Note: the PDK is modified. The flow below ran on ASAP7 with modified .lib files, in which the cells' delays, pin capacitances and power were randomly rescaled. The results are therefore not those of the original ASAP7. The other PDK files (.lef, .gds, wire RC) are unchanged.

===== src/rtl/mac_array_pkg.sv =====
// Shared types, widths and saturation-limit helpers for the mac_array MAC engine.
package mac_array_pkg;

  localparam int DEF_DATA_WIDTH = 8;
  localparam int PROD_WIDTH     = 2 * DEF_DATA_WIDTH;
  localparam int MAX_ACC_WIDTH  = 64;

  typedef struct packed {
    logic valid;
    logic last;
  } beat_ctl_t;

  // Limits are returned zero-padded to MAX_ACC_WIDTH; callers keep the low acc_width bits.
  function automatic logic [MAX_ACC_WIDTH-1:0] sat_max(int acc_width, logic is_signed);
    logic [MAX_ACC_WIDTH-1:0] m;
    m = '0;
    for (int i = 0; i < MAX_ACC_WIDTH; i++)
      if (i < acc_width - (is_signed ? 1 : 0)) m[i] = 1'b1;
    return m;
  endfunction

  function automatic logic [MAX_ACC_WIDTH-1:0] sat_min(int acc_width, logic is_signed);
    logic [MAX_ACC_WIDTH-1:0] m;
    m = '0;
    for (int i = 0; i < MAX_ACC_WIDTH; i++)
      if (is_signed && i == acc_width - 1) m[i] = 1'b1;
    return m;
  endfunction

  function automatic int lane_lo(int lane, int width);
    return lane * width;
  endfunction

endpackage


===== src/rtl/mac_array_if.sv =====
// Operand input stream and result output stream of the mac_array engine.
interface mac_array_if #(
  parameter int DATA_WIDTH = 8,
  parameter int NUM_LANES  = 4,
  parameter int ACC_WIDTH  = 3 * DATA_WIDTH
);
  logic                            in_valid;
  logic                            in_ready;
  logic                            in_last;
  logic [NUM_LANES*DATA_WIDTH-1:0] a_vec;
  logic [NUM_LANES*DATA_WIDTH-1:0] b_vec;
  logic                            out_valid;
  logic                            out_ready;
  logic [NUM_LANES*ACC_WIDTH-1:0]  acc_vec;
  logic [NUM_LANES-1:0]            sat_flag;

  modport master (
    output in_valid, in_last, a_vec, b_vec, out_ready,
    input  in_ready, out_valid, acc_vec, sat_flag
  );

  modport slave (
    input  in_valid, in_last, a_vec, b_vec, out_ready,
    output in_ready, out_valid, acc_vec, sat_flag
  );
endinterface


===== src/rtl/mac_array_lane.sv =====
// One MAC lane: operand and product registers, saturating accumulator, sticky flag.
module mac_lane
  import mac_array_pkg::*;
#(
  parameter int DATA_WIDTH = DEF_DATA_WIDTH,
  parameter int ACC_WIDTH  = PROD_WIDTH + DEF_DATA_WIDTH
) (
  input  logic                  clk,
  input  logic                  rst_n,
  input  logic                  en,
  input  logic                  clr,
  input  logic                  signed_mode,
  input  logic                  acc_valid,
  input  logic                  acc_last,
  input  logic [DATA_WIDTH-1:0] a,
  input  logic [DATA_WIDTH-1:0] b,
  output logic [ACC_WIDTH-1:0]  res,
  output logic                  res_sat
);
  localparam int PW = 2 * DATA_WIDTH;
  localparam int XW = ACC_WIDTH + 1 - PW;
  localparam logic [MAX_ACC_WIDTH-1:0] SMAX_W = sat_max(ACC_WIDTH, 1'b1);
  localparam logic [MAX_ACC_WIDTH-1:0] SMIN_W = sat_min(ACC_WIDTH, 1'b1);
  localparam logic [MAX_ACC_WIDTH-1:0] UMAX_W = sat_max(ACC_WIDTH, 1'b0);
  localparam logic [ACC_WIDTH-1:0] SMAX = SMAX_W[ACC_WIDTH-1:0];
  localparam logic [ACC_WIDTH-1:0] SMIN = SMIN_W[ACC_WIDTH-1:0];
  localparam logic [ACC_WIDTH-1:0] UMAX = UMAX_W[ACC_WIDTH-1:0];

  logic [DATA_WIDTH-1:0] a_q, a_d, b_q, b_d;
  logic [PW-1:0]         a_x, b_x, prod_q, prod_d;
  logic [ACC_WIDTH-1:0]  acc_q, acc_d, clamped;
  logic                  sticky_q, sticky_d, ovf;
  logic [ACC_WIDTH:0]    sum;

  always_comb begin
    a_d = en ? a : a_q;
    b_d = en ? b : b_q;
    // One multiplier serves both modes: low PW bits of the extended product are exact.
    a_x = {{DATA_WIDTH{signed_mode & a_q[DATA_WIDTH-1]}}, a_q};
    b_x = {{DATA_WIDTH{signed_mode & b_q[DATA_WIDTH-1]}}, b_q};
    prod_d = en ? a_x * b_x : prod_q;

    sum = {signed_mode & acc_q[ACC_WIDTH-1], acc_q}
        + {{XW{signed_mode & prod_q[PW-1]}}, prod_q};
    if (signed_mode) begin
      ovf     = sum[ACC_WIDTH] ^ sum[ACC_WIDTH-1];
      clamped = ovf ? (sum[ACC_WIDTH] ? SMIN : SMAX) : sum[ACC_WIDTH-1:0];
    end else begin
      ovf     = sum[ACC_WIDTH];
      clamped = ovf ? UMAX : sum[ACC_WIDTH-1:0];
    end
    res     = clamped;
    res_sat = sticky_q | ovf;

    acc_d    = acc_q;
    sticky_d = sticky_q;
    if (clr) begin
      acc_d    = '0;
      sticky_d = 1'b0;
    end else if (en && acc_valid) begin
      acc_d    = acc_last ? '0 : clamped;
      sticky_d = acc_last ? 1'b0 : res_sat;
    end
  end

  always_ff @(posedge clk or negedge rst_n) begin
    if (!rst_n) begin
      a_q      <= '0;
      b_q      <= '0;
      prod_q   <= '0;
      acc_q    <= '0;
      sticky_q <= 1'b0;
    end else begin
      a_q      <= a_d;
      b_q      <= b_d;
      prod_q   <= prod_d;
      acc_q    <= acc_d;
      sticky_q <= sticky_d;
    end
  end
endmodule


===== src/rtl/mac_array.sv =====
// Multi-lane pipelined MAC engine: valid/last pipeline, stall control and result register.
module mac_array
  import mac_array_pkg::*;
#(
  parameter int DATA_WIDTH = DEF_DATA_WIDTH,
  parameter int NUM_LANES  = 4,
  parameter int ACC_WIDTH  = 3 * DATA_WIDTH
) (
  input  logic       clk,
  input  logic       rst_n,
  input  logic       signed_mode,
  input  logic       clr,
  mac_array_if.slave bus
);
  logic                           stall, en, complete;
  beat_ctl_t                      s1_q, s1_d, s2_q, s2_d;
  logic                           out_valid_q, out_valid_d;
  logic [NUM_LANES*ACC_WIDTH-1:0] acc_vec_q, acc_vec_d, lane_res;
  logic [NUM_LANES-1:0]           sat_flag_q, sat_flag_d, lane_sat;

  assign stall    = out_valid_q & ~bus.out_ready;
  assign en       = ~stall;
  assign complete = en & s2_q.valid & s2_q.last & ~clr;

  always_comb begin
    s1_d = s1_q;
    s2_d = s2_q;
    if (clr) begin
      s1_d = '0;
      s2_d = '0;
    end else if (en) begin
      s1_d.valid = bus.in_valid;
      s1_d.last  = bus.in_last;
      s2_d       = s1_q;
    end

    out_valid_d = out_valid_q;
    acc_vec_d   = acc_vec_q;
    sat_flag_d  = sat_flag_q;
    // A completion on the transfer edge keeps out_valid high with the new result.
    if (complete) begin
      out_valid_d = 1'b1;
      acc_vec_d   = lane_res;
      sat_flag_d  = lane_sat;
    end else if (out_valid_q && bus.out_ready) begin
      out_valid_d = 1'b0;
    end
  end

  always_ff @(posedge clk or negedge rst_n) begin
    if (!rst_n) begin
      s1_q        <= '0;
      s2_q        <= '0;
      out_valid_q <= 1'b0;
      acc_vec_q   <= '0;
      sat_flag_q  <= '0;
    end else begin
      s1_q        <= s1_d;
      s2_q        <= s2_d;
      out_valid_q <= out_valid_d;
      acc_vec_q   <= acc_vec_d;
      sat_flag_q  <= sat_flag_d;
    end
  end

  for (genvar i = 0; i < NUM_LANES; i++) begin : g_lane
    localparam int DLO = lane_lo(i, DATA_WIDTH);
    localparam int ALO = lane_lo(i, ACC_WIDTH);
    mac_lane #(
      .DATA_WIDTH (DATA_WIDTH),
      .ACC_WIDTH  (ACC_WIDTH)
    ) u_lane (
      .clk         (clk),
      .rst_n       (rst_n),
      .en          (en),
      .clr         (clr),
      .signed_mode (signed_mode),
      .acc_valid   (s2_q.valid),
      .acc_last    (s2_q.last),
      .a           (bus.a_vec[DLO +: DATA_WIDTH]),
      .b           (bus.b_vec[DLO +: DATA_WIDTH]),
      .res         (lane_res[ALO +: ACC_WIDTH]),
      .res_sat     (lane_sat[i])
    );
  end

  assign bus.in_ready  = ~stall;
  assign bus.out_valid = out_valid_q;
  assign bus.acc_vec   = acc_vec_q;
  assign bus.sat_flag  = sat_flag_q;
endmodule


===== src/flat_wrapper.sv =====
// flat-port wrapper written by rule: the top's interface ports become plain ports
module mac_array_flat import mac_array_pkg::*;
#(
  parameter int DATA_WIDTH = DEF_DATA_WIDTH,
  parameter int NUM_LANES  = 4,
  parameter int ACC_WIDTH  = 3 * DATA_WIDTH
)
  (clk, rst_n, signed_mode, clr, bus_in_valid, bus_in_last, bus_a_vec, bus_b_vec, bus_out_ready, bus_in_ready, bus_out_valid, bus_acc_vec, bus_sat_flag);
  mac_array_if #(.DATA_WIDTH(DATA_WIDTH), .NUM_LANES(NUM_LANES), .ACC_WIDTH(ACC_WIDTH)) bus_i ();
  input  logic clk;
  input  logic rst_n;
  input  logic signed_mode;
  input  logic clr;
  input wire logic [$bits(bus_i.in_valid)-1:0] bus_in_valid;
  input wire logic [$bits(bus_i.in_last)-1:0] bus_in_last;
  input wire logic [$bits(bus_i.a_vec)-1:0] bus_a_vec;
  input wire logic [$bits(bus_i.b_vec)-1:0] bus_b_vec;
  input wire logic [$bits(bus_i.out_ready)-1:0] bus_out_ready;
  output wire logic [$bits(bus_i.in_ready)-1:0] bus_in_ready;
  output wire logic [$bits(bus_i.out_valid)-1:0] bus_out_valid;
  output wire logic [$bits(bus_i.acc_vec)-1:0] bus_acc_vec;
  output wire logic [$bits(bus_i.sat_flag)-1:0] bus_sat_flag;
  assign bus_i.in_valid = bus_in_valid;
  assign bus_i.in_last = bus_in_last;
  assign bus_i.a_vec = bus_a_vec;
  assign bus_i.b_vec = bus_b_vec;
  assign bus_i.out_ready = bus_out_ready;
  assign bus_in_ready = bus_i.in_ready;
  assign bus_out_valid = bus_i.out_valid;
  assign bus_acc_vec = bus_i.acc_vec;
  assign bus_sat_flag = bus_i.sat_flag;
  mac_array #(.DATA_WIDTH(DATA_WIDTH), .NUM_LANES(NUM_LANES), .ACC_WIDTH(ACC_WIDTH)) u_core (.clk(clk), .rst_n(rst_n), .signed_mode(signed_mode), .clr(clr), .bus(bus_i));
endmodule

===== config.mk =====
export PLATFORM = asap7
export DESIGN_NAME = mac_array_flat
export DESIGN_NICKNAME = d
export VERILOG_FILES = /design/src/rtl/mac_array_pkg.sv /design/src/rtl/mac_array_if.sv /design/src/rtl/mac_array_lane.sv /design/src/rtl/mac_array.sv /design/src/flat_wrapper.sv
export SDC_FILE = /design/constraint.sdc
export NUM_CORES = 1
export LEC_CHECK = 0
export BUFFER_PORTS_ARGS = -buffer_cell BUFx2_ASAP7_75t_R
export CORE_MARGIN = 1
export CORE_UTILIZATION = 48
export CORNER = WC
export CTS_BUF_LIST = BUFx16f_ASAP7_75t_R
export DETAILED_ROUTE_END_ITERATION = 8
export HOLD_SLACK_MARGIN = 6.0
export PLACE_DENSITY = 0.75
export SLEW_MARGIN = 20
export SYNTH_ARGS = -nofsm -noshare
export SYNTH_HDL_FRONTEND = slang
export SYNTH_HIERARCHICAL = 1
export SYNTH_MINIMUM_KEEP_SIZE = 0
export SYNTH_SLANG_ARGS = --single-unit
export WC_NLDM_LIB_FILES = /design/modified/asap7sc7p5t_AO_RVT_SS_nldm_211120.lib /design/modified/asap7sc7p5t_INVBUF_RVT_SS_nldm_220122.lib /design/modified/asap7sc7p5t_OA_RVT_SS_nldm_211120.lib /design/modified/asap7sc7p5t_SIMPLE_RVT_SS_nldm_211120.lib /design/modified/asap7sc7p5t_SEQ_RVT_SS_nldm_220123.lib

===== constraint.sdc =====
# times in ps, capacitances in fF
create_clock -name clk -period 1220 [get_ports clk]
set_input_delay 122 -clock clk [delete_from_list [all_inputs] [get_ports clk]]
set_output_delay 122 -clock clk [all_outputs]
set_load 2 [all_outputs]

===== asap7_excerpts/config.mk =====
# Excerpt of asap7/config.mk
# A value set with ?= is a default, which the design's own settings replace.
export DONT_USE_CELLS          = *x1p*_ASAP7* *xp*_ASAP7*
export DONT_USE_CELLS          += SDF* ICG*
export PLACE_DENSITY ?= 0.60
export MIN_ROUTING_LAYER       ?= M2
export MIN_CLK_ROUTING_LAYER   ?= M4
export MAX_ROUTING_LAYER       ?= M7

===== asap7_excerpts/tech.lef =====
# Excerpt of asap7/lef/asap7_tech_1x_201209.lef
LAYER M2
  TYPE ROUTING ;
  DIRECTION HORIZONTAL ;
  WIDTH 0.018 ;
  PITCH 0.045 0.036 ;
END M2
LAYER M3
  TYPE ROUTING ;
  DIRECTION VERTICAL ;
  PITCH 0.036 ;
  WIDTH 0.018 ;
END M3
LAYER M4
  TYPE ROUTING ;
  DIRECTION HORIZONTAL ;
  PITCH 0.048 ;
  WIDTH 0.024 ;
END M4
LAYER M5
  TYPE ROUTING ;
  DIRECTION VERTICAL ;
  PITCH 0.048 ;
  WIDTH 0.024 ;
END M5
LAYER M6
  TYPE ROUTING ;
  DIRECTION HORIZONTAL ;
  PITCH 0.064 ;
  WIDTH 0.032 ;
END M6
LAYER M7
  TYPE ROUTING ;
  DIRECTION VERTICAL ;
  PITCH 0.064 ;
  WIDTH 0.032 ;
  TYPE ROUTING ;
  DIRECTION VERTICAL ;
END M7
# Excerpt of asap7/lef/asap7sc7p5t_28_R_1x_220121a.lef
SITE asap7sc7p5t
  CLASS CORE ;
  SIZE 0.054 BY 0.270 ;
END asap7sc7p5t

===== asap7_excerpts/setRC.tcl =====
# Excerpt of asap7/setRC.tcl
# Resistance in kohm and capacitance in fF, per um of wire. Final timing uses extracted values instead.
set_layer_rc -layer M2 -resistance 4.62311E-02 -capacitance 1.84542E-01
set_layer_rc -layer M3 -resistance 3.63251E-02 -capacitance 1.53955E-01
set_layer_rc -layer M4 -resistance 2.03083E-02 -capacitance 1.89434E-01
set_layer_rc -layer M5 -resistance 1.93005E-02 -capacitance 1.71593E-01
set_layer_rc -layer M6 -resistance 1.18619E-02 -capacitance 1.76146E-01
set_layer_rc -layer M7 -resistance 1.25311E-02 -capacitance 1.47030E-01
set_wire_rc -signal -resistance 3.23151E-02 -capacitance 1.73323E-01
set_wire_rc -clock -resistance 5.13971E-02 -capacitance 1.44549E-01

===== asap7_excerpts/modified/cells.lib =====
/* modified .lib: these are not the original PDK's values */
/* Excerpt of the modified library that the flow read. Cells: for some kinds of gate, the type with
   the most total area after synthesis of run 1. Some cells of the worst setup path after synthesis
   of run 1 are included. Some of that path's arcs have their delay table, with only the index
   points near the path's slews and loads. Of an arc's conditions, only those that set its delay on
   the path are kept. Further tables are examples, with their first few index points only. All files
   have the units and conditions of the first. Everything else is left out. */
/* /design/modified/asap7sc7p5t_AO_RVT_SS_nldm_211120.lib (modified) */
library (asap7sc7p5t_AO_RVT_SS_nldm_211120) {
  delay_model : table_lookup;
  capacitive_load_unit (1,ff);
  leakage_power_unit : "1pW";
  time_unit : "1ps";
  voltage_unit : "1V";
  nom_voltage : 0.63;
  lu_table_template (delay_template_7x7_x1) {
    variable_1 : input_net_transition;
    variable_2 : total_output_net_capacitance;
  }
  cell (AO21x1_ASAP7_75t_R) {
    area : 0.08748;
    leakage_power () {
      value : 4212.3;
    }
    pin (Y) {
      direction : output;
      function : "(A1 * A2) + (B)";
      max_capacitance : 46.08;
      timing () {
        related_pin : "A1";
        timing_sense : positive_unate;
        timing_type : combinational;
        cell_rise (delay_template_7x7_x1) {
          index_1 ("10, 20");
          index_2 ("1.44, 2.88");
          values ( \
            "22.9464, 30.0621", \
            "24.7179, 31.8358" \
          );
        }
      }
    }
    pin (A1) {
      direction : input;
      capacitance : 0.375589;
      rise_capacitance : 0.375589;
      fall_capacitance : 0.370154;
    }
    pin (A2) {
      direction : input;
      capacitance : 0.385624;
      rise_capacitance : 0.38545;
      fall_capacitance : 0.385624;
    }
    pin (B) {
      direction : input;
      capacitance : 0.386273;
      rise_capacitance : 0.383499;
      fall_capacitance : 0.386273;
    }
  }
}
/* /design/modified/asap7sc7p5t_INVBUF_RVT_SS_nldm_220122.lib (modified) */
library (asap7sc7p5t_INVBUF_RVT_SS_nldm_211120) {
  lu_table_template (delay_template_7x7_x1) {
    variable_1 : input_net_transition;
    variable_2 : total_output_net_capacitance;
  }
  cell (BUFx2_ASAP7_75t_R) {
    area : 0.0729;
    leakage_power () {
      value : 4488.44;
    }
    pin (Y) {
      direction : output;
      function : "A";
      max_capacitance : 92.16;
      timing () {
        related_pin : "A";
        timing_sense : positive_unate;
        timing_type : combinational;
        cell_rise (delay_template_7x7_x1) {
          index_1 ("20, 40");
          index_2 ("2.88, 5.76, 11.52, 23.04");
          values ( \
            "37.2806, 47.5303, 67.3418, 106.563", \
            "44.5157, 54.7749, 74.4974, 113.728" \
          );
        }
      }
    }
    pin (A) {
      direction : input;
      capacitance : 0.47611;
      rise_capacitance : 0.47611;
      fall_capacitance : 0.475992;
    }
  }
  cell (INVx1_ASAP7_75t_R) {
    area : 0.04374;
    leakage_power () {
      value : 968.806;
    }
    pin (Y) {
      direction : output;
      function : "!A";
      max_capacitance : 46.08;
      timing () {
        related_pin : "A";
        timing_sense : negative_unate;
        timing_type : combinational;
        cell_fall (delay_template_7x7_x1) {
          index_1 ("40, 80, 160, 320");
          index_2 ("1.44, 2.88, 5.76");
          values ( \
            "30.1229, 40.863, 58.7168", \
            "41.2863, 56.3556, 78.5203", \
            "56.1533, 76.9183, 108.38", \
            "76.1599, 105.335, 149.288" \
          );
        }
      }
    }
    pin (A) {
      direction : input;
      capacitance : 0.486163;
      rise_capacitance : 0.486163;
      fall_capacitance : 0.485614;
    }
  }
}
/* /design/modified/asap7sc7p5t_OA_RVT_SS_nldm_211120.lib (modified) */
library (asap7sc7p5t_OA_RVT_SS_nldm_211120) {
  lu_table_template (delay_template_7x7_x1) {
    variable_1 : input_net_transition;
    variable_2 : total_output_net_capacitance;
  }
  cell (OA211x2_ASAP7_75t_R) {
    area : 0.11664;
    pin (Y) {
      direction : output;
      function : "(A1 * B * C) + (A2 * B * C)";
      max_capacitance : 92.16;
      timing () {
        related_pin : "B";
        timing_sense : positive_unate;
        timing_type : combinational;
        when : "(A1 * !A2 * C)";
        cell_rise (delay_template_7x7_x1) {
          index_1 ("20, 40, 80");
          index_2 ("1.44, 2.88");
          values ( \
            "31.7471, 36.5688", \
            "35.5828, 40.3896", \
            "42.1349, 47.0069" \
          );
        }
      }
    }
    pin (A1) {
      direction : input;
      capacitance : 0.470619;
      rise_capacitance : 0.468056;
      fall_capacitance : 0.470619;
    }
    pin (A2) {
      direction : input;
      capacitance : 0.500659;
      rise_capacitance : 0.500659;
      fall_capacitance : 0.500191;
    }
    pin (B) {
      direction : input;
      capacitance : 0.37954;
      rise_capacitance : 0.37954;
      fall_capacitance : 0.374332;
    }
    pin (C) {
      direction : input;
      capacitance : 0.390162;
      rise_capacitance : 0.390162;
      fall_capacitance : 0.383;
    }
  }
  cell (OA21x2_ASAP7_75t_R) {
    area : 0.10206;
    leakage_power () {
      value : 6813.21;
    }
    pin (Y) {
      direction : output;
      function : "(A1 * B) + (A2 * B)";
      max_capacitance : 92.16;
    }
    pin (A1) {
      direction : input;
      capacitance : 0.533525;
      rise_capacitance : 0.528664;
      fall_capacitance : 0.533525;
    }
    pin (A2) {
      direction : input;
      capacitance : 0.564641;
      rise_capacitance : 0.564641;
      fall_capacitance : 0.563831;
    }
    pin (B) {
      direction : input;
      capacitance : 0.552872;
      rise_capacitance : 0.552872;
      fall_capacitance : 0.546569;
    }
  }
}
/* /design/modified/asap7sc7p5t_SIMPLE_RVT_SS_nldm_211120.lib (modified) */
library (asap7sc7p5t_SIMPLE_RVT_SS_nldm_211120) {
  lu_table_template (delay_template_7x7_x1) {
    variable_1 : input_net_transition;
    variable_2 : total_output_net_capacitance;
  }
  power_lut_template (power_template_7x7_x1) {
    variable_1 : input_transition_time;
    variable_2 : total_output_net_capacitance;
  }
  cell (AND2x2_ASAP7_75t_R) {
    area : 0.08748;
    leakage_power () {
      value : 4720.18;
    }
    pin (Y) {
      direction : output;
      function : "(A * B)";
      max_capacitance : 92.16;
      timing () {
        related_pin : "B";
        timing_sense : positive_unate;
        timing_type : combinational;
        cell_rise (delay_template_7x7_x1) {
          index_1 ("5, 10");
          index_2 ("1.44, 2.88");
          values ( \
            "29.6769, 35.7023", \
            "31.4207, 37.4438" \
          );
        }
      }
    }
    pin (A) {
      direction : input;
      capacitance : 0.340097;
      rise_capacitance : 0.340097;
      fall_capacitance : 0.332237;
    }
    pin (B) {
      direction : input;
      capacitance : 0.372695;
      rise_capacitance : 0.372315;
      fall_capacitance : 0.372695;
    }
  }
  cell (FAx1_ASAP7_75t_R) {
    area : 0.20412;
    leakage_power () {
      value : 6955.25;
    }
    pin (CON) {
      direction : output;
      function : "(!A * !B) + (!A * !CI) + (!B * !CI)";
      max_capacitance : 46.08;
      timing () {
        related_pin : "CI";
        timing_sense : negative_unate;
        timing_type : combinational;
        when : "(!A * B)";
        cell_rise (delay_template_7x7_x1) {
          index_1 ("10, 20, 40");
          index_2 ("0.72, 1.44");
          values ( \
            "34.5858, 45.8155", \
            "37.7752, 49.0132", \
            "45.0276, 56.0978" \
          );
        }
      }
      internal_power () {
        related_pin : "CI";
        when : "(!A * B)";
        rise_power (power_template_7x7_x1) {
          index_1 ("5, 10, 20");
          index_2 ("0.72, 1.44, 2.88");
          values ( \
            "0.186995, 0.187661, 0.188538", \
            "0.185855, 0.187006, 0.188101", \
            "0.18296, 0.184393, 0.186138" \
          );
        }
      }
    }
    pin (SN) {
      direction : output;
      function : "(A * B * !CI) + (A * !B * CI) + (!A * B * CI) + (!A * !B * !CI)";
      max_capacitance : 46.08;
    }
    pin (A) {
      direction : input;
      capacitance : 1.73186;
      rise_capacitance : 1.73186;
      fall_capacitance : 1.72846;
    }
    pin (B) {
      direction : input;
      capacitance : 1.89496;
      rise_capacitance : 1.89391;
      fall_capacitance : 1.89496;
    }
    pin (CI) {
      direction : input;
      capacitance : 1.43798;
      rise_capacitance : 1.43325;
      fall_capacitance : 1.43798;
    }
  }
  cell (NAND2x1_ASAP7_75t_R) {
    area : 0.08748;
    leakage_power () {
      value : 1397.26;
    }
    pin (Y) {
      direction : output;
      function : "(!A) + (!B)";
      max_capacitance : 46.08;
      timing () {
        related_pin : "B";
        timing_sense : negative_unate;
        timing_type : combinational;
        cell_fall (delay_template_7x7_x1) {
          index_1 ("40, 80, 160");
          index_2 ("0.72, 1.44, 2.88, 5.76");
          values ( \
            "17.2698, 22.2072, 29.98, 42.6611", \
            "22.1065, 28.8795, 39.6276, 55.5223", \
            "27.8054, 37.2712, 52.0323, 74.1266" \
          );
        }
      }
    }
    pin (A) {
      direction : input;
      capacitance : 0.693674;
      rise_capacitance : 0.693674;
      fall_capacitance : 0.669315;
    }
    pin (B) {
      direction : input;
      capacitance : 0.693333;
      rise_capacitance : 0.693264;
      fall_capacitance : 0.693333;
    }
  }
  cell (NOR2x1_ASAP7_75t_R) {
    area : 0.08748;
    leakage_power () {
      value : 1839.44;
    }
    pin (Y) {
      direction : output;
      function : "(!A * !B)";
      max_capacitance : 46.08;
      timing () {
        related_pin : "A";
        timing_sense : negative_unate;
        timing_type : combinational;
        cell_rise (delay_template_7x7_x1) {
          index_1 ("5, 10");
          index_2 ("0.72, 1.44, 2.88");
          values ( \
            "10.1796, 13.5742, 20.2893", \
            "11.3711, 14.7908, 21.5335" \
          );
        }
      }
    }
    pin (A) {
      direction : input;
      capacitance : 0.676948;
      rise_capacitance : 0.657426;
      fall_capacitance : 0.676948;
    }
    pin (B) {
      direction : input;
      capacitance : 0.688071;
      rise_capacitance : 0.688071;
      fall_capacitance : 0.68683;
    }
  }
  cell (OR2x2_ASAP7_75t_R) {
    area : 0.08748;
    pin (Y) {
      direction : output;
      function : "(A) + (B)";
      max_capacitance : 92.16;
      timing () {
        related_pin : "A";
        timing_sense : positive_unate;
        timing_type : combinational;
        cell_rise (delay_template_7x7_x1) {
          index_1 ("80, 160, 320");
          index_2 ("1.44, 2.88");
          values ( \
            "42.4439, 47.0297", \
            "55.8457, 60.7411", \
            "74.4947, 79.9967" \
          );
        }
      }
    }
    pin (A) {
      direction : input;
      capacitance : 0.468304;
      rise_capacitance : 0.459997;
      fall_capacitance : 0.468304;
    }
    pin (B) {
      direction : input;
      capacitance : 0.481953;
      rise_capacitance : 0.481953;
      fall_capacitance : 0.480957;
    }
  }
  cell (OR3x1_ASAP7_75t_R) {
    area : 0.08748;
    leakage_power () {
      value : 3364.87;
    }
    pin (Y) {
      direction : output;
      function : "(A) + (B) + (C)";
      max_capacitance : 46.08;
    }
    pin (A) {
      direction : input;
      capacitance : 0.543687;
      rise_capacitance : 0.543687;
      fall_capacitance : 0.542955;
    }
    pin (B) {
      direction : input;
      capacitance : 0.505794;
      rise_capacitance : 0.499266;
      fall_capacitance : 0.505794;
    }
    pin (C) {
      direction : input;
      capacitance : 0.50631;
      rise_capacitance : 0.497465;
      fall_capacitance : 0.50631;
    }
  }
  cell (TIEHIx1_ASAP7_75t_R) {
    area : 0.04374;
    leakage_power () {
      value : 1.51222;
    }
    pin (H) {
      direction : output;
      function : "1";
    }
  }
  cell (XNOR2x2_ASAP7_75t_R) {
    area : 0.16038;
    leakage_power () {
      value : 4723.14;
    }
    pin (Y) {
      direction : output;
      function : "(A * B) + (!A * !B)";
      max_capacitance : 92.16;
      timing () {
        related_pin : "B";
        timing_sense : negative_unate;
        timing_type : combinational;
        when : "!A";
        cell_fall (delay_template_7x7_x1) {
          index_1 ("10, 20");
          index_2 ("1.44, 2.88");
          values ( \
            "34.935, 38.6372", \
            "36.928, 40.6227" \
          );
        }
      }
      internal_power () {
        related_pin : "B";
        when : "!A";
        rise_power (power_template_7x7_x1) {
          index_1 ("5, 10, 20");
          index_2 ("1.44, 2.88, 5.76");
          values ( \
            "0.53895, 0.546639, 0.554083", \
            "0.534018, 0.541545, 0.549017", \
            "0.529153, 0.536724, 0.544233" \
          );
        }
      }
    }
    pin (A) {
      direction : input;
      capacitance : 0.75784;
      rise_capacitance : 0.757157;
      fall_capacitance : 0.75784;
    }
    pin (B) {
      direction : input;
      capacitance : 0.721384;
      rise_capacitance : 0.721384;
      fall_capacitance : 0.649864;
    }
  }
}
/* /design/modified/asap7sc7p5t_SEQ_RVT_SS_nldm_220123.lib (modified) */
library (asap7sc7p5t_SEQ_RVT_SS_nldm_220123) {
  lu_table_template (delay_template_7x7) {
    variable_1 : input_net_transition;
    variable_2 : total_output_net_capacitance;
  }
  power_lut_template (passive_power_template_7x1) {
    variable_1 : input_transition_time;
  }
  cell (DFFASRHQNx1_ASAP7_75t_R) {
    area : 0.37908;
    leakage_power () {
      value : 8809.66;
    }
    pin (QN) {
      direction : output;
      function : "IQN";
      max_capacitance : 46.08;
      timing () {
        related_pin : "CLK";
        timing_sense : non_unate;
        timing_type : rising_edge;
        cell_rise (delay_template_7x7) {
          index_1 ("5, 10");
          index_2 ("0.72, 1.44");
          values ( \
            "92.7557, 102.757", \
            "95.0213, 105.04" \
          );
        }
      }
    }
    pin (CLK) {
      direction : input;
      capacitance : 0.403603;
      rise_capacitance : 0.403603;
      fall_capacitance : 0.403058;
      internal_power () {
        when : "(!D * !RESETN * !SETN * !QN)";
        rise_power (passive_power_template_7x1) {
          index_1 ("5, 10");
          values ( \
            "0.163446, 0.162236" \
          );
        }
      }
    }
    pin (D) {
      direction : input;
      capacitance : 0.490864;
      rise_capacitance : 0.490864;
      fall_capacitance : 0.485174;
    }
    pin (RESETN) {
      direction : input;
      capacitance : 0.654743;
      rise_capacitance : 0.654743;
      fall_capacitance : 0.651991;
    }
    pin (SETN) {
      direction : input;
      capacitance : 0.954561;
      rise_capacitance : 0.954561;
      fall_capacitance : 0.954087;
    }
    ff (IQN,IQNN) {
      clear : "!SETN";
      clocked_on : "CLK";
      next_state : "!D";
      preset : "!RESETN";
    }
  }
}

The following results are with the modified .lib, not the original.
* Cells and area after synthesis of run 1, for the excerpt's cell types
** Cells by type
- DFFASRHQNx1 :: count 333, area of all instances 126.234 um^2
- XNOR2x2 :: count 275, area of all instances 44.104 um^2
- FAx1 :: count 204, area of all instances 41.640 um^2
- NOR2x1 :: count 366, area of all instances 32.018 um^2
- OA21x2 :: count 232, area of all instances 23.678 um^2
- INVx1 :: count 537, area of all instances 23.488 um^2
- AO21x1 :: count 256, area of all instances 22.395 um^2
- BUFx2 :: count 304, area of all instances 22.162 um^2
- OR3x1 :: count 166, area of all instances 14.522 um^2
- OR2x2 :: count 145, area of all instances 12.685 um^2
- AND2x2 :: count 133, area of all instances 11.635 um^2
- NAND2x1 :: count 113, area of all instances 9.885 um^2
- OA211x2 :: count 39, area of all instances 4.549 um^2
- TIEHIx1 :: count 5, area of all instances 0.219 um^2
- types not in the excerpt (45) :: count 755, area of all instances 100.238 um^2
- all cells :: count 3863, area of all instances 489.451 um^2

* Worst setup path after synthesis of run 1, arc by arc
Ideal clock, no wire load.
** Start of the path
- Path kind :: input to register
- Input arrival :: 122.0 ps
** Arc by arc
- BUFx6f :: pins A to Y, edge in and out rise to rise, input transition 0.0 ps, load capacitance 6.77 fF, arc delay 25.0 ps
- BUFx6f :: pins A to Y, edge in and out rise to rise, input transition 23.5 ps, load capacitance 5.25 fF, arc delay 32.2 ps
- BUFx2 :: pins A to Y, edge in and out rise to rise, input transition 20.0 ps, load capacitance 6.38 fF, arc delay 49.7 ps
- NAND2x1 :: pins B to Y, edge in and out rise to fall, input transition 53.7 ps, load capacitance 1.66 fF, arc delay 25.8 ps
- XOR2x2 :: pins B to Y, edge in and out fall to rise, input transition 29.3 ps, load capacitance 0.37 fF, arc delay 34.3 ps
- AND2x2 :: pins B to Y, edge in and out rise to rise, input transition 8.7 ps, load capacitance 0.72 fF, arc delay 28.0 ps
- XNOR2x2 :: pins B to Y, edge in and out rise to fall, input transition 16.3 ps, load capacitance 1.44 fF, arc delay 36.2 ps
- FAx1 :: pins CI to CON, edge in and out fall to rise, input transition 12.5 ps, load capacitance 0.49 fF, arc delay 31.7 ps
- FAx1 :: pins CON to SN, edge in and out rise to fall, input transition 61.7 ps, load capacitance 0.49 fF, arc delay 30.6 ps
- INVx1 :: pins A to Y, edge in and out fall to rise, input transition 41.0 ps, load capacitance 1.89 fF, arc delay 38.7 ps
- FAx1 :: pins B to CON, edge in and out rise to fall, input transition 47.7 ps, load capacitance 0.49 fF, arc delay 39.7 ps
- FAx1 :: pins CON to SN, edge in and out fall to rise, input transition 41.7 ps, load capacitance 0.49 fF, arc delay 30.4 ps
- (+5 left out)
- FAx1 :: pins CON to SN, edge in and out fall to rise, input transition 83.6 ps, load capacitance 1.54 fF, arc delay 57.1 ps
- INVx1 :: pins A to Y, edge in and out rise to fall, input transition 108.1 ps, load capacitance 1.89 fF, arc delay 51.9 ps
- FAx1 :: pins B to CON, edge in and out fall to rise, input transition 56.2 ps, load capacitance 1.97 fF, arc delay 74.1 ps
- OR2x2 :: pins A to Y, edge in and out rise to rise, input transition 111.5 ps, load capacitance 0.76 fF, arc delay 45.5 ps
- AO21x1 :: pins A2 to Y, edge in and out rise to rise, input transition 17.6 ps, load capacitance 0.38 fF, arc delay 19.2 ps
- AO21x1 :: pins A1 to Y, edge in and out rise to rise, input transition 10.9 ps, load capacitance 1.46 fF, arc delay 23.2 ps
- OA211x2 :: pins B to Y, edge in and out rise to rise, input transition 21.1 ps, load capacitance 0.99 fF, arc delay 30.5 ps
- OR3x1 :: pins B to Y, edge in and out rise to rise, input transition 14.4 ps, load capacitance 1.53 fF, arc delay 24.1 ps
- AO21x1 :: pins A2 to Y, edge in and out rise to rise, input transition 22.6 ps, load capacitance 0.39 fF, arc delay 20.4 ps
- AND4x1 :: pins C to Y, edge in and out rise to rise, input transition 11.8 ps, load capacitance 0.76 fF, arc delay 47.3 ps
- XNOR2x2 :: pins A to Y, edge in and out rise to fall, input transition 25.0 ps, load capacitance 0.64 fF, arc delay 35.9 ps
- AOI21x1 :: pins A2 to Y, edge in and out fall to rise, input transition 9.9 ps, load capacitance 0.49 fF, arc delay 10.9 ps
** End of the path
- Data arrival time :: 1225.9 ps
- Required time :: 1177.3 ps
- Path slack :: -48.6 ps

The following results are with the modified .lib, not the original.
==> results.ini, run 1 <==
[setup_path]
crit_arrival_ps=1315
r2r-start=u_core/g_lane[3].u_lane/a_q[7]$_DFFE_PN0P_
cpPeakStageDelay_ps=129
cp_max_fo=5
path_cells=INVx2 -> NAND2x2 -> NOR2x2 -> FAx1 -> INVx1 -> FAx1 -> INVx1 -> FAx1 -> INVx1 -> FAx1 -> INVx1 -> FAx1 -> INVx1 -> FAx1 -> BUFx3 -> AO21x1 -> AO21x1 -> AND3x1 -> OA21x2 -> OA22x2 -> AOI211x1 -> OR4x1 -> XNOR2x2 -> OA21x2
cp_slowest_cell=DFFASRHQNx1
critPathRequiredTime_ps=1300
crit_type=flop to flop
critPathLaunch=u_core/g_lane[3].u_lane/a_q[7]$_DFFE_PN0P_
end_kind=flop
startpoint_type=flop
crit_top_cell=FAx1

[logic_synthesis]
synthFlopType=DFFASRHQNx1
netlist_area_um2=489
synth_top_cell_area_share=0.258
synth_adder_area_share=0.114
yosys.area_share.simple=0.190
yosysTopAreaCell=DFFASRHQNx1
seq_area_frac_synth=0.258
synth_most_common_cell=INVx1
ys_async_sr_fraction=1.00
ys_top_cells_by_area=DFFASRHQNx1, XNOR2x2, FAx1
syn_inst=3863
synth_compound_area_frac=0.178
synth_comb_area_leader=simple AND/OR/NAND/NOR gates
ys_types=59
synth_xor_area_frac=0.133
avgSynthCellArea_um2=0.127
yosysWarnings=37
synthTopCellsByCount=INVx1, NOR2x1, DFFASRHQNx1
synth_seq_cells=333

[routing]
drc=0
drtIter0Drc=768
wl_m4_um=953
wl_m3_um=4740
vias=32737
ant_nets=0
post_drt_wl_per_cell_um=2.13
wirelength_um=9530
drtPass1Iterations=5
wl_m2_um=3640
drt-vias-per-instance=7.30

[clocking]
cts_buffer_depth=3
cts_buffers=24
clock_sinks=333
path_clk_slew_ps=25
htree_num_levels=1
cts_tree=built
clk_latency_ps=117
root_buffer=BUFx16f

[power_and_ir_drop]
p_int_mw=1.20
power.switching_mw=0.652
combPwrFrac=0.706
p_sw_frac=0.350
p_per_area_nw_per_um2=3590
seqPwrFrac=0.154
p_leak_nw=11400
ir_drop_uv=1740
pwr-share-clk=0.140

[timing]
finalCritPeriodShare=1.01
rsz0062_at_grt=yes
fin_worst_skew_ps=12.1
finalMaxSlewViolations=0
fmax_mhz=810
tns_ps=-27.7
holdWs_ps=19.3
worst_slew_pin_slew_ps=232
min_period_ps=1235
slew_headroom=0.274
hold_violations=0
setup_violations=2
setup_ws_ps=-15.2

[final_layout]
stdcell_area_um2=519
nets=4446
synthToLayoutAreaGrowth_pct=6.05
drive_above_1_share=0.373
diodes=0
post-route-util=0.516

[run_status]
violations=negative setup slack
status=finished with violations

[grt]
grt_usage=0.0983
grt_max_degree=68
grt_pass1_wl_um=15200
grt-ovfl-total=0
grt_pass1_vias=29630

[floorplanning]
die_w_um=33.9
die_area_um2=1150
coreArea_um2=1010
num_rows=117
initial_core_util=0.486
die_h_um=33.9
io_pins=173

[placement]
numPortBuffers=172
dp_hpwl_um=7290
placed_area_um2=504
gp_congestion=0.599

[hold_path]
hold_path_class=input pin to flop
min_from=bus_b_vec[4]

[run]
drv_cap=0

## repair_timing
| item | in CTS | in global routing |
|---|---|---|
| pin swaps | 6 | 48 |
| gates resized for setup | 0 | 3 |
| endpoints found under the setup margin | 3 | 14 |
| hold buffers | 1 | 0 |
| hold endpoints to repair | 23 | 0 |
| setup buffers | 5 | 25 |
| gates cloned | 0 | 0 |
## power by group through the flow
stage / logic [mW] / registers [mW] / clock network, mW
6_report: 1.32 / 0.287 / 0.261
5_1_grt: 1.38 / 0.291 / 0.273
4_1_cts: 1.30 / 0.286 / 0.263
3_5_place_dp: 1.30 / 0.289 / 0
3_3_place_gp: 1.28 / 0.288 / 0
2_1_floorplan: 1.27 / 0.273 / 0
## cells in the final DEF, fill, tap and decap left out, types with 145 or more instances in the layout
master	instances
OA21x2	232
INVx1	532
BUFx3	194
TIEHIx1	333
NOR2x1	363
OR3x1	166
DFFASRHQNx1	333
OR2x2	145
FAx1	204
AO21x1	256
XNOR2x2	275
BUFx2	175
## cell families (layout without fill, tap and decap cells)
group                    count (synthesis)  after routing
flip-flops                             333            333
buffers and inverters                  975            973
AND/OR/NAND/NOR                       1035           1035
other                                    5            333
adder cells (fa/ha/maj)                313            313
XOR/XNOR                               406            406
AO/OA/AOI/OAI                          796            796
## worst max-delay path, delay by kind of cell (launching register included)
family | cells | cell delay (ps)
simple gates | 4 | 135
flops | 1 | 129
xor+xnor | 1 | 29
fa+ha+maj | 6 | 494
buf+inv | 7 | 285
compound gates | 6 | 127
## flip-flops by register name (all words and copies together) (netlist names)
register                       cells
u_core/bus.acc_vec                96
u_core/bus.out_valid               1
u_core/bus.sat_flag                4
u_core/g_lane.u_lane/a_q          32
u_core/g_lane.u_lane/acc_q        96
u_core/g_lane.u_lane/b_q          32
u_core/g_lane.u_lane/prod_q       64
u_core/g_lane.u_lane/sticky_q      4
u_core/s1_q                        2
u_core/s2_q                        2
## per-layer routing
| layer | global-route usage | share of wire |
|---|---|---|
| M6 | 0 | 0 |
| M5 | 0.0125 | 0.020 |
| M4 | 0.0156 | 0.10 |
| M3 | 0.202 | 0.50 |
| M2 | 0.249 | 0.38 |
| M7 | 0 | 0 |
## worst paths after layout
check,end,slack [ps],depth (start not counted)
worst max register to register,u_core/g_lane[3].u_lane/prod_q[15]$_DFFE_PN0P_,-15,24
max in group asynchronous,u_core/g_lane[2].u_lane/acc_q[8]$_DFFE_PN0P_,887,4
worst min register to register,u_core/g_lane[3].u_lane/prod_q[0]$_DFFE_PN0P_,101,1
min in group asynchronous,u_core/g_lane[3].u_lane/b_q[7]$_DFFE_PN0P_,32,2
worst max-delay path,u_core/g_lane[3].u_lane/prod_q[15]$_DFFE_PN0P_,-15,24
worst min-delay path,u_core/g_lane[0].u_lane/b_q[4]$_DFFE_PN0P_,19,2
## per-stage QoR
step | power (mW) | cells | worst slack, ps
finish | 1.87 | 4482 | -15.2
global route | 1.94 | 4482 | -81.9
detailed placement | 1.58 | 4404 | -82.7
floorplan | 1.54 | 4191 | -2.81
CTS | 1.85 | 4454 | -11.3
global placement | 1.57 | 4404 | -58.3
## cell type report
cell class / instances / area (um^2)
Clock buffer: 27 / 8.66
Clock inverter: 17 / 3.44
Fill cell: 5027 / 487
Inverter: 545 / 24.1
Multi-Input combinational cell: 2550 / 302
Sequential cell: 333 / 126
Tap cell: 293 / 8.54
Tie cell: 333 / 14.6
Timing Repair Buffer: 384 / 31.9
No activity file was read; power rests on OpenSTA's default activity.
==> run 2, diff against run 1 <==
PLACE_DENSITY = unset   (was 0.75)
PLACE_DENSITY_LB_ADDON = 0.2   (was unset)
The following results are with the modified .lib, not the original.
==> run 2 against run 1 <==
Effect of this change:
- the flow now finishes without violations
- clock-buffer cell count is 3 lower
- final area decreased by 0.47%
- sequential power barely moved
- power shrank 2.4%
- clock power shrank 13%
- clock skew is essentially flat
- via count down 2.6%
- hold slack worse by 11 ps
- largest power group unchanged
==> results.ini, run 2 (same netlist as run 1, synthesis figures left out) <==
[run_status]
status=complete, no violations

[final_layout]
stdcell_count=4473  ; -0.20%
drive_above_1_share=0.371  ; -0.00183
mostFrequentLayoutCells=INVx1, NOR2x1, DFFASRHQNx1, TIEHIx1, XNOR2x2
fill_cells=5469  ; +8.8%
stdcell_area_um2=517  ; -0.47%
synthToLayoutAreaGrowth_pct=5.55
mostFrequentLayoutCell=INVx1
diodes=0  ; unchanged
nets=4442  ; -0.090%

[floorplanning]
die_area_um2=1150  ; unchanged
die_w_um=33.9  ; unchanged
die_h_um=33.9  ; unchanged
coreArea_um2=1010  ; unchanged
num_rows=117  ; unchanged
io_pins=173  ; unchanged
initial_core_util=0.486  ; unchanged

[setup_path]
critPathRequiredTime_ps=1296  ; -4 ps
worst_r2r_endpoint=u_core/g_lane[2].u_lane/prod_q[15]$_DFFE_PN0P_
regToRegSetupSlack_ps=3  ; +18 ps
end_kind=flop
cp_max_fo=4  ; -1
startpoint_type=flop
crit_type=flop to flop
r2r_cells=23  ; -4.2%
crit_arrival_ps=1293  ; -22 ps
r2r-start=u_core/g_lane[2].u_lane/a_q[7]$_DFFE_PN0P_

[routing]
drc=0  ; unchanged
wl_m4_um=644  ; -32%
wl_m2_um=3740  ; +2.7%
drtPass1Iterations=4  ; -1
drt-vias-per-instance=7.13  ; -2.4%
wl_m3_um=4920  ; +3.7%
ant_nets=0  ; unchanged
drtIter0Drc=695  ; -9.5%
wirelength_um=9480  ; -0.52%
post_drt_wl_per_cell_um=2.12  ; -0.32%
vias=31898  ; -2.6%

[power_and_ir_drop]
p_leak_nw=11400  ; -0.40%
power.switching_mw=0.634  ; -2.8%
combPwrFrac=0.718  ; +0.012
seqPwrFrac=0.157  ; +0.003
power.total_mw=1.82  ; -2.4%
pwr-share-clk=0.125  ; -0.015
p_per_area_nw_per_um2=3520  ; -2.0%
ir_drop_uv=1840  ; +5.7%
p_int_mw=1.17  ; -2.3%
p_sw_frac=0.348  ; -0.00133

[timing]
worst_slew_pin_slew_ps=236  ; +3.68 ps
min_period_ps=1217  ; -18.0 ps
finalMaxSlewViolations=0  ; unchanged
finalCritPeriodShare=0.998  ; -0.0148
rsz0062_at_grt=yes
fin_worst_skew_ps=12.0  ; -0.0285 ps
slew_headroom=0.262  ; -0.0115
tns_ps=0  ; +27.7 ps
fmax_mhz=822  ; +1.5%
setup_violations=0  ; -2
holdWs_ps=8.02  ; -11.3 ps
hold_violations=0  ; unchanged

[placement]
gp_congestion=0.582  ; -2.9%
placed_area_um2=504  ; about the same
dp_hpwl_um=7280  ; -0.13%
dp_cells=4401  ; -0.068%
numPortBuffers=172  ; unchanged

[grt]
grt-ovfl-total=0  ; unchanged
grt_pass1_vias=28871  ; -2.6%
grt_max_degree=92  ; +35%
grt_usage=0.0980  ; -0.000281
grt_pass1_wl_um=15000  ; -0.97%

[run]
drv_cap=0  ; unchanged

[clocking]
cts_buffers=23  ; -4.2%
clock_sinks=333  ; unchanged
cts_buffer_depth=3  ; unchanged
cts_tree=built
htree_num_levels=1  ; unchanged
clk_latency_ps=114  ; -3 ps
path_clk_slew_ps=21  ; -4 ps
root_buffer=BUFx16f

[hold_path]
hold_path_class=input pin to asynchronous set/reset pin

## run 2: cell count changes in the layout (fill, tap and decap cells not counted), sizes merged
| cell | change |
|---|---|
| INV | +3 |
| CKINVDC | -6 |
| BUF | -6 |
## run 2: cell type report
type,count,area [um^2],area share
clock buffer,24,7.70,0.0149
timing repair buffer,381,32.5,0.0629
sequential,333,126,0.244
clock inverter,14,1.33,0.00257
tie,333,14.6,0.0282
tap,293,8.54,0.0165
multi-input combinational,2550,302,0.584
inverter,545,24.1,0.0467
## run 2: stage by stage
stage	util	worst slack [ps]
floorplan	-	-2.81
global placement	0.501	-80.4
detailed placement	0.501	-97.8
CTS	0.510	-23.7
global route	0.513	-48.2
finish	0.513	2.80
## run 2: per-layer routing
| layer | GRT usage | vias up | part of all wire |
|---|---|---|---|
| M1 | - | 12011 | - |
| M2 | 0.236 | 18412 | 0.39 |
| M3 | 0.212 | 1326 | 0.52 |
| M4 | 0.0158 | 147 | 0.068 |
| M5 | 0.0114 | 2 | 0.018 |
| M6 | 0 | 0 | 0.00011 |
| M7 | 0 | - | 0 |
## run 2: worst max-delay path, cell delays in order (launching register included)
cell and delay [ps]:
DFFASRHQNx1 120, INVx2 29, NAND2x1 21, NOR2x1 22, FAx1 76, INVx1 39, FAx1 77, INVx1 41
FAx1 73, INVx1 39, FAx1 103, INVx1 36, FAx1 99, INVx1 44, FAx1 61, BUFx3 50
MAJx2 43, OA21x2 28, MAJx2 39, OA21x2 29, AOI211x1 11, OR4x1 48, XNOR2x2 29, OA21x2 20
## run 2: how the worst max path moves through the flow
stage                                               start                                              to  slack [ps]  cells after the start
2_1_floorplan                                 signed_mode  u_core/g_lane[1].u_lane/prod_q[15]$_DFFE_PN0P_          -3                     25
3_3_place_gp                                  signed_mode  u_core/g_lane[3].u_lane/prod_q[15]$_DFFE_PN0P_         -80                     25
3_5_place_dp                                  signed_mode  u_core/g_lane[1].u_lane/prod_q[15]$_DFFE_PN0P_         -98                     23
4_1_cts        u_core/g_lane[2].u_lane/a_q[7]$_DFFE_PN0P_  u_core/g_lane[2].u_lane/prod_q[15]$_DFFE_PN0P_         -24                     24
5_1_grt        u_core/g_lane[2].u_lane/a_q[7]$_DFFE_PN0P_  u_core/g_lane[2].u_lane/prod_q[15]$_DFFE_PN0P_         -48                     23
6_report       u_core/g_lane[2].u_lane/a_q[7]$_DFFE_PN0P_  u_core/g_lane[2].u_lane/prod_q[15]$_DFFE_PN0P_           3                     23
## run 2: timing repair
action	4_1_cts	5_1_grt
pin swaps	7	29
resized for setup	0	7
hold buffers	0	0
setup endpoints to repair	5	13
setup buffers	4	26
## run 2: power by group through the flow
| stage | combinational [mW] | sequential [mW] | clock (mW) |
|---|---|---|---|
| 6_report | 1.31 | 0.285 | 0.228 |
| 5_1_grt | 1.37 | 0.291 | 0.240 |
| 4_1_cts | 1.30 | 0.286 | 0.231 |
| 3_5_place_dp | 1.29 | 0.288 | 0 |
| 3_3_place_gp | 1.29 | 0.288 | 0 |
| 2_1_floorplan | 1.27 | 0.273 | 0 |
==> run 3, diff against run 2 <==
CORE_UTILIZATION = 52   (was 48)
CTS_BUF_LIST = unset   (was BUFx16f_ASAP7_75t_R)
The following results are with the modified .lib, not the original.
==> run 3 against run 2 <==
Effect of this change:
- power increased by 0.31%
- sequential share of layout area decreased by 0.22 points
- critical path depth unchanged
- register-to-register slack got worse by 5 ps
- maximum frequency decreased by 0.45%
- clock skew increased by 4.3 ps
- the flow now finishes with violations (negative setup slack)
- clock-buffer cell count increased by 8
==> results.ini, run 3 (same netlist as run 1, synthesis figures left out) <==
[floorplanning]
die_area_um2=1070  ; -7.2%
die_w_um=32.7  ; -3.7%
initial_core_util=0.524  ; +0.0376
die_h_um=32.7  ; -3.7%
coreArea_um2=934  ; -7.2%
io_pins=173  ; unchanged
num_rows=113  ; -3.4%

[final_layout]
regArea_um2=126  ; unchanged
diodes=0  ; unchanged
fill_cells=5120  ; -6.4%
drive_above_1_share=0.382  ; +0.0110
nets=4510  ; +1.5%
multiInputGateArea_um2=302  ; unchanged
mostFrequentLayoutCell=INVx1
mostFrequentLayoutCells=INVx1, NOR2x1, DFFASRHQNx1, TIEHIx1, XNOR2x2
synthToLayoutAreaGrowth_pct=6.49
stdcell_area_um2=521  ; +0.89%

[grt]
grt_max_degree=94  ; +2.2%
grt_usage=0.105  ; +0.00749
grt-ovfl-total=0  ; unchanged
grt_pass1_vias=29660  ; +2.7%
grt_pass1_wl_um=15100  ; +0.45%

[power_and_ir_drop]
p_per_area_nw_per_um2=3500  ; -0.57%
ir_drop_uv=1830  ; -0.24%
p_leak_nw=11500  ; +1.1%
power.total_mw=1.83  ; +0.31%

[timing]
worst_slew_pin_slew_ps=219  ; -16.8 ps
hold_violations=0  ; unchanged
holdWs_ps=16.5  ; +8.45 ps
setup_ws_ps=-2.65  ; -5.45 ps
rsz0062_at_grt=yes
setup_violations=1  ; +1
fin_worst_skew_ps=16.4  ; +4.32 ps
finalMaxSlewViolations=0  ; unchanged
slew_headroom=0.315  ; +0.0524
min_period_ps=1223  ; +5.45 ps
finalCritPeriodShare=1.00  ; +0.00447
fmax_mhz=818  ; -0.45%

[routing]
wirelength_um=9470  ; about the same
drc=0  ; unchanged
vias=32527  ; +2.0%
post_drt_wl_per_cell_um=2.09  ; -1.4%
drt-vias-per-instance=7.17  ; +0.60%
ant_nets=0  ; unchanged
drtIter0Drc=826  ; +19%
drtPass1Iterations=4  ; unchanged

[placement]
numPortBuffers=172  ; unchanged
placed_area_um2=503  ; -0.13%
gp_congestion=0.582  ; +0.10%
dp_hpwl_um=7090  ; -2.6%

[setup_path]
cp_max_fo=12  ; +8
crit_type=flop to flop
regToRegSetupSlack_ps=-3  ; -5 ps
end_kind=flop
startpoint_type=flop
crit_arrival_ps=1338  ; +45 ps
critPathRequiredTime_ps=1335  ; +39 ps

[clocking]
htree_num_levels=1  ; unchanged
path_clk_slew_ps=26  ; +4 ps
root_buffer=BUFx8
clk_latency_ps=150  ; +36 ps
cts_buffers=22  ; -4.3%
cts_tree=built
cts_buffer_depth=3  ; unchanged
clock_sinks=333  ; unchanged

[run_status]
status=finished with violations
violations=negative setup slack

[run]
drv_cap=0  ; unchanged

[hold_path]
hold_path_class=input pin to flop

==> run 3: cell types whose count changed in the layout (fill, tap and decap cells not counted), sizes merged <==
cell / previous run / this run
BUF: 405 / 482
INV: 558 / 552
==> run 3: where the power goes <==
group	internal (mW)	switching [mW]
clock network	0.143	0.0940
logic	0.808	0.485
registers	0.229	0.0542
==> run 3: what timing repair did <==
action,CTS,global route
setup buffers,2,22
setup endpoints to repair,4,11
endpoints found under the hold margin,110,11
hold buffers,70,11
resized for setup,0,5
pin swaps,3,21
==> run 3: worst max-delay path, stage by stage, from the launching register on <==
cell,delay [ps]
DFFASRHQNx1,122
BUFx3,59
NOR2x1,22
FAx1,73
INVx1,35
FAx1,72
INVx1,38
FAx1,68
INVx1,37
FAx1,94
INVx1,36
FAx1,96
INVx1,46
FAx1,86
OR2x2,49
AO21x1,20
AO21x1,22
OA21x2,28
MAJx2,40
OA21x2,28
AOI211x1,11
OR4x1,53
XNOR2x2,29
OA21x2,20
==> run 3: cell type report <==
type | instances | share of cell area
clock inverter | 8 | 0.00213
tap | 283 | 0.0158
sequential | 333 | 0.242
tie | 333 | 0.0279
multi-input combinational | 2550 | 0.579
timing repair buffer | 450 | 0.0708
clock buffer | 32 | 0.0161
inverter | 545 | 0.0463
==> run 3: final timing paths <==
kind                       cells after the start                                          start                                             end
max in group asynchronous                      5                                          rst_n   u_core/g_lane[0].u_lane/acc_q[15]$_DFFE_PN0P_
min                                            3                                  bus_a_vec[22]      u_core/g_lane[2].u_lane/a_q[6]$_DFFE_PN0P_
max                                           23     u_core/g_lane[2].u_lane/a_q[7]$_DFFE_PN0P_  u_core/g_lane[2].u_lane/prod_q[15]$_DFFE_PN0P_
min reg2reg                                    1  u_core/g_lane[0].u_lane/prod_q[0]$_DFFE_PN0P_   u_core/g_lane[0].u_lane/prod_q[0]$_DFFE_PN0P_
min in group asynchronous                      3                                          rst_n              u_core/bus.acc_vec[49]$_DFFE_PN0P_
max reg2reg                                   23     u_core/g_lane[2].u_lane/a_q[7]$_DFFE_PN0P_  u_core/g_lane[2].u_lane/prod_q[15]$_DFFE_PN0P_
==> run 3: layer usage <==
layer  routed length [um]  global-route usage
M2                   3710               0.257
M3                   4880               0.226
M4                    711              0.0166
M5                    168              0.0124
M6                      2                   0
M7                      0                   0
==> run 3: per-stage QoR <==
stage / TNS [ps] / worst slack, ps / std cells / utilization
3_3_place_gp: -304 / -63.9 / 4387 / 0.539
2_1_floorplan: -2.81 / -2.81 / 4191 / -
3_5_place_dp: -496 / -86.8 / 4387 / 0.539
6_report: -2.65 / -2.65 / 4534 / 0.558
4_1_cts: -13.3 / -13.3 / 4499 / 0.555
5_1_grt: -259 / -68.0 / 4534 / 0.558
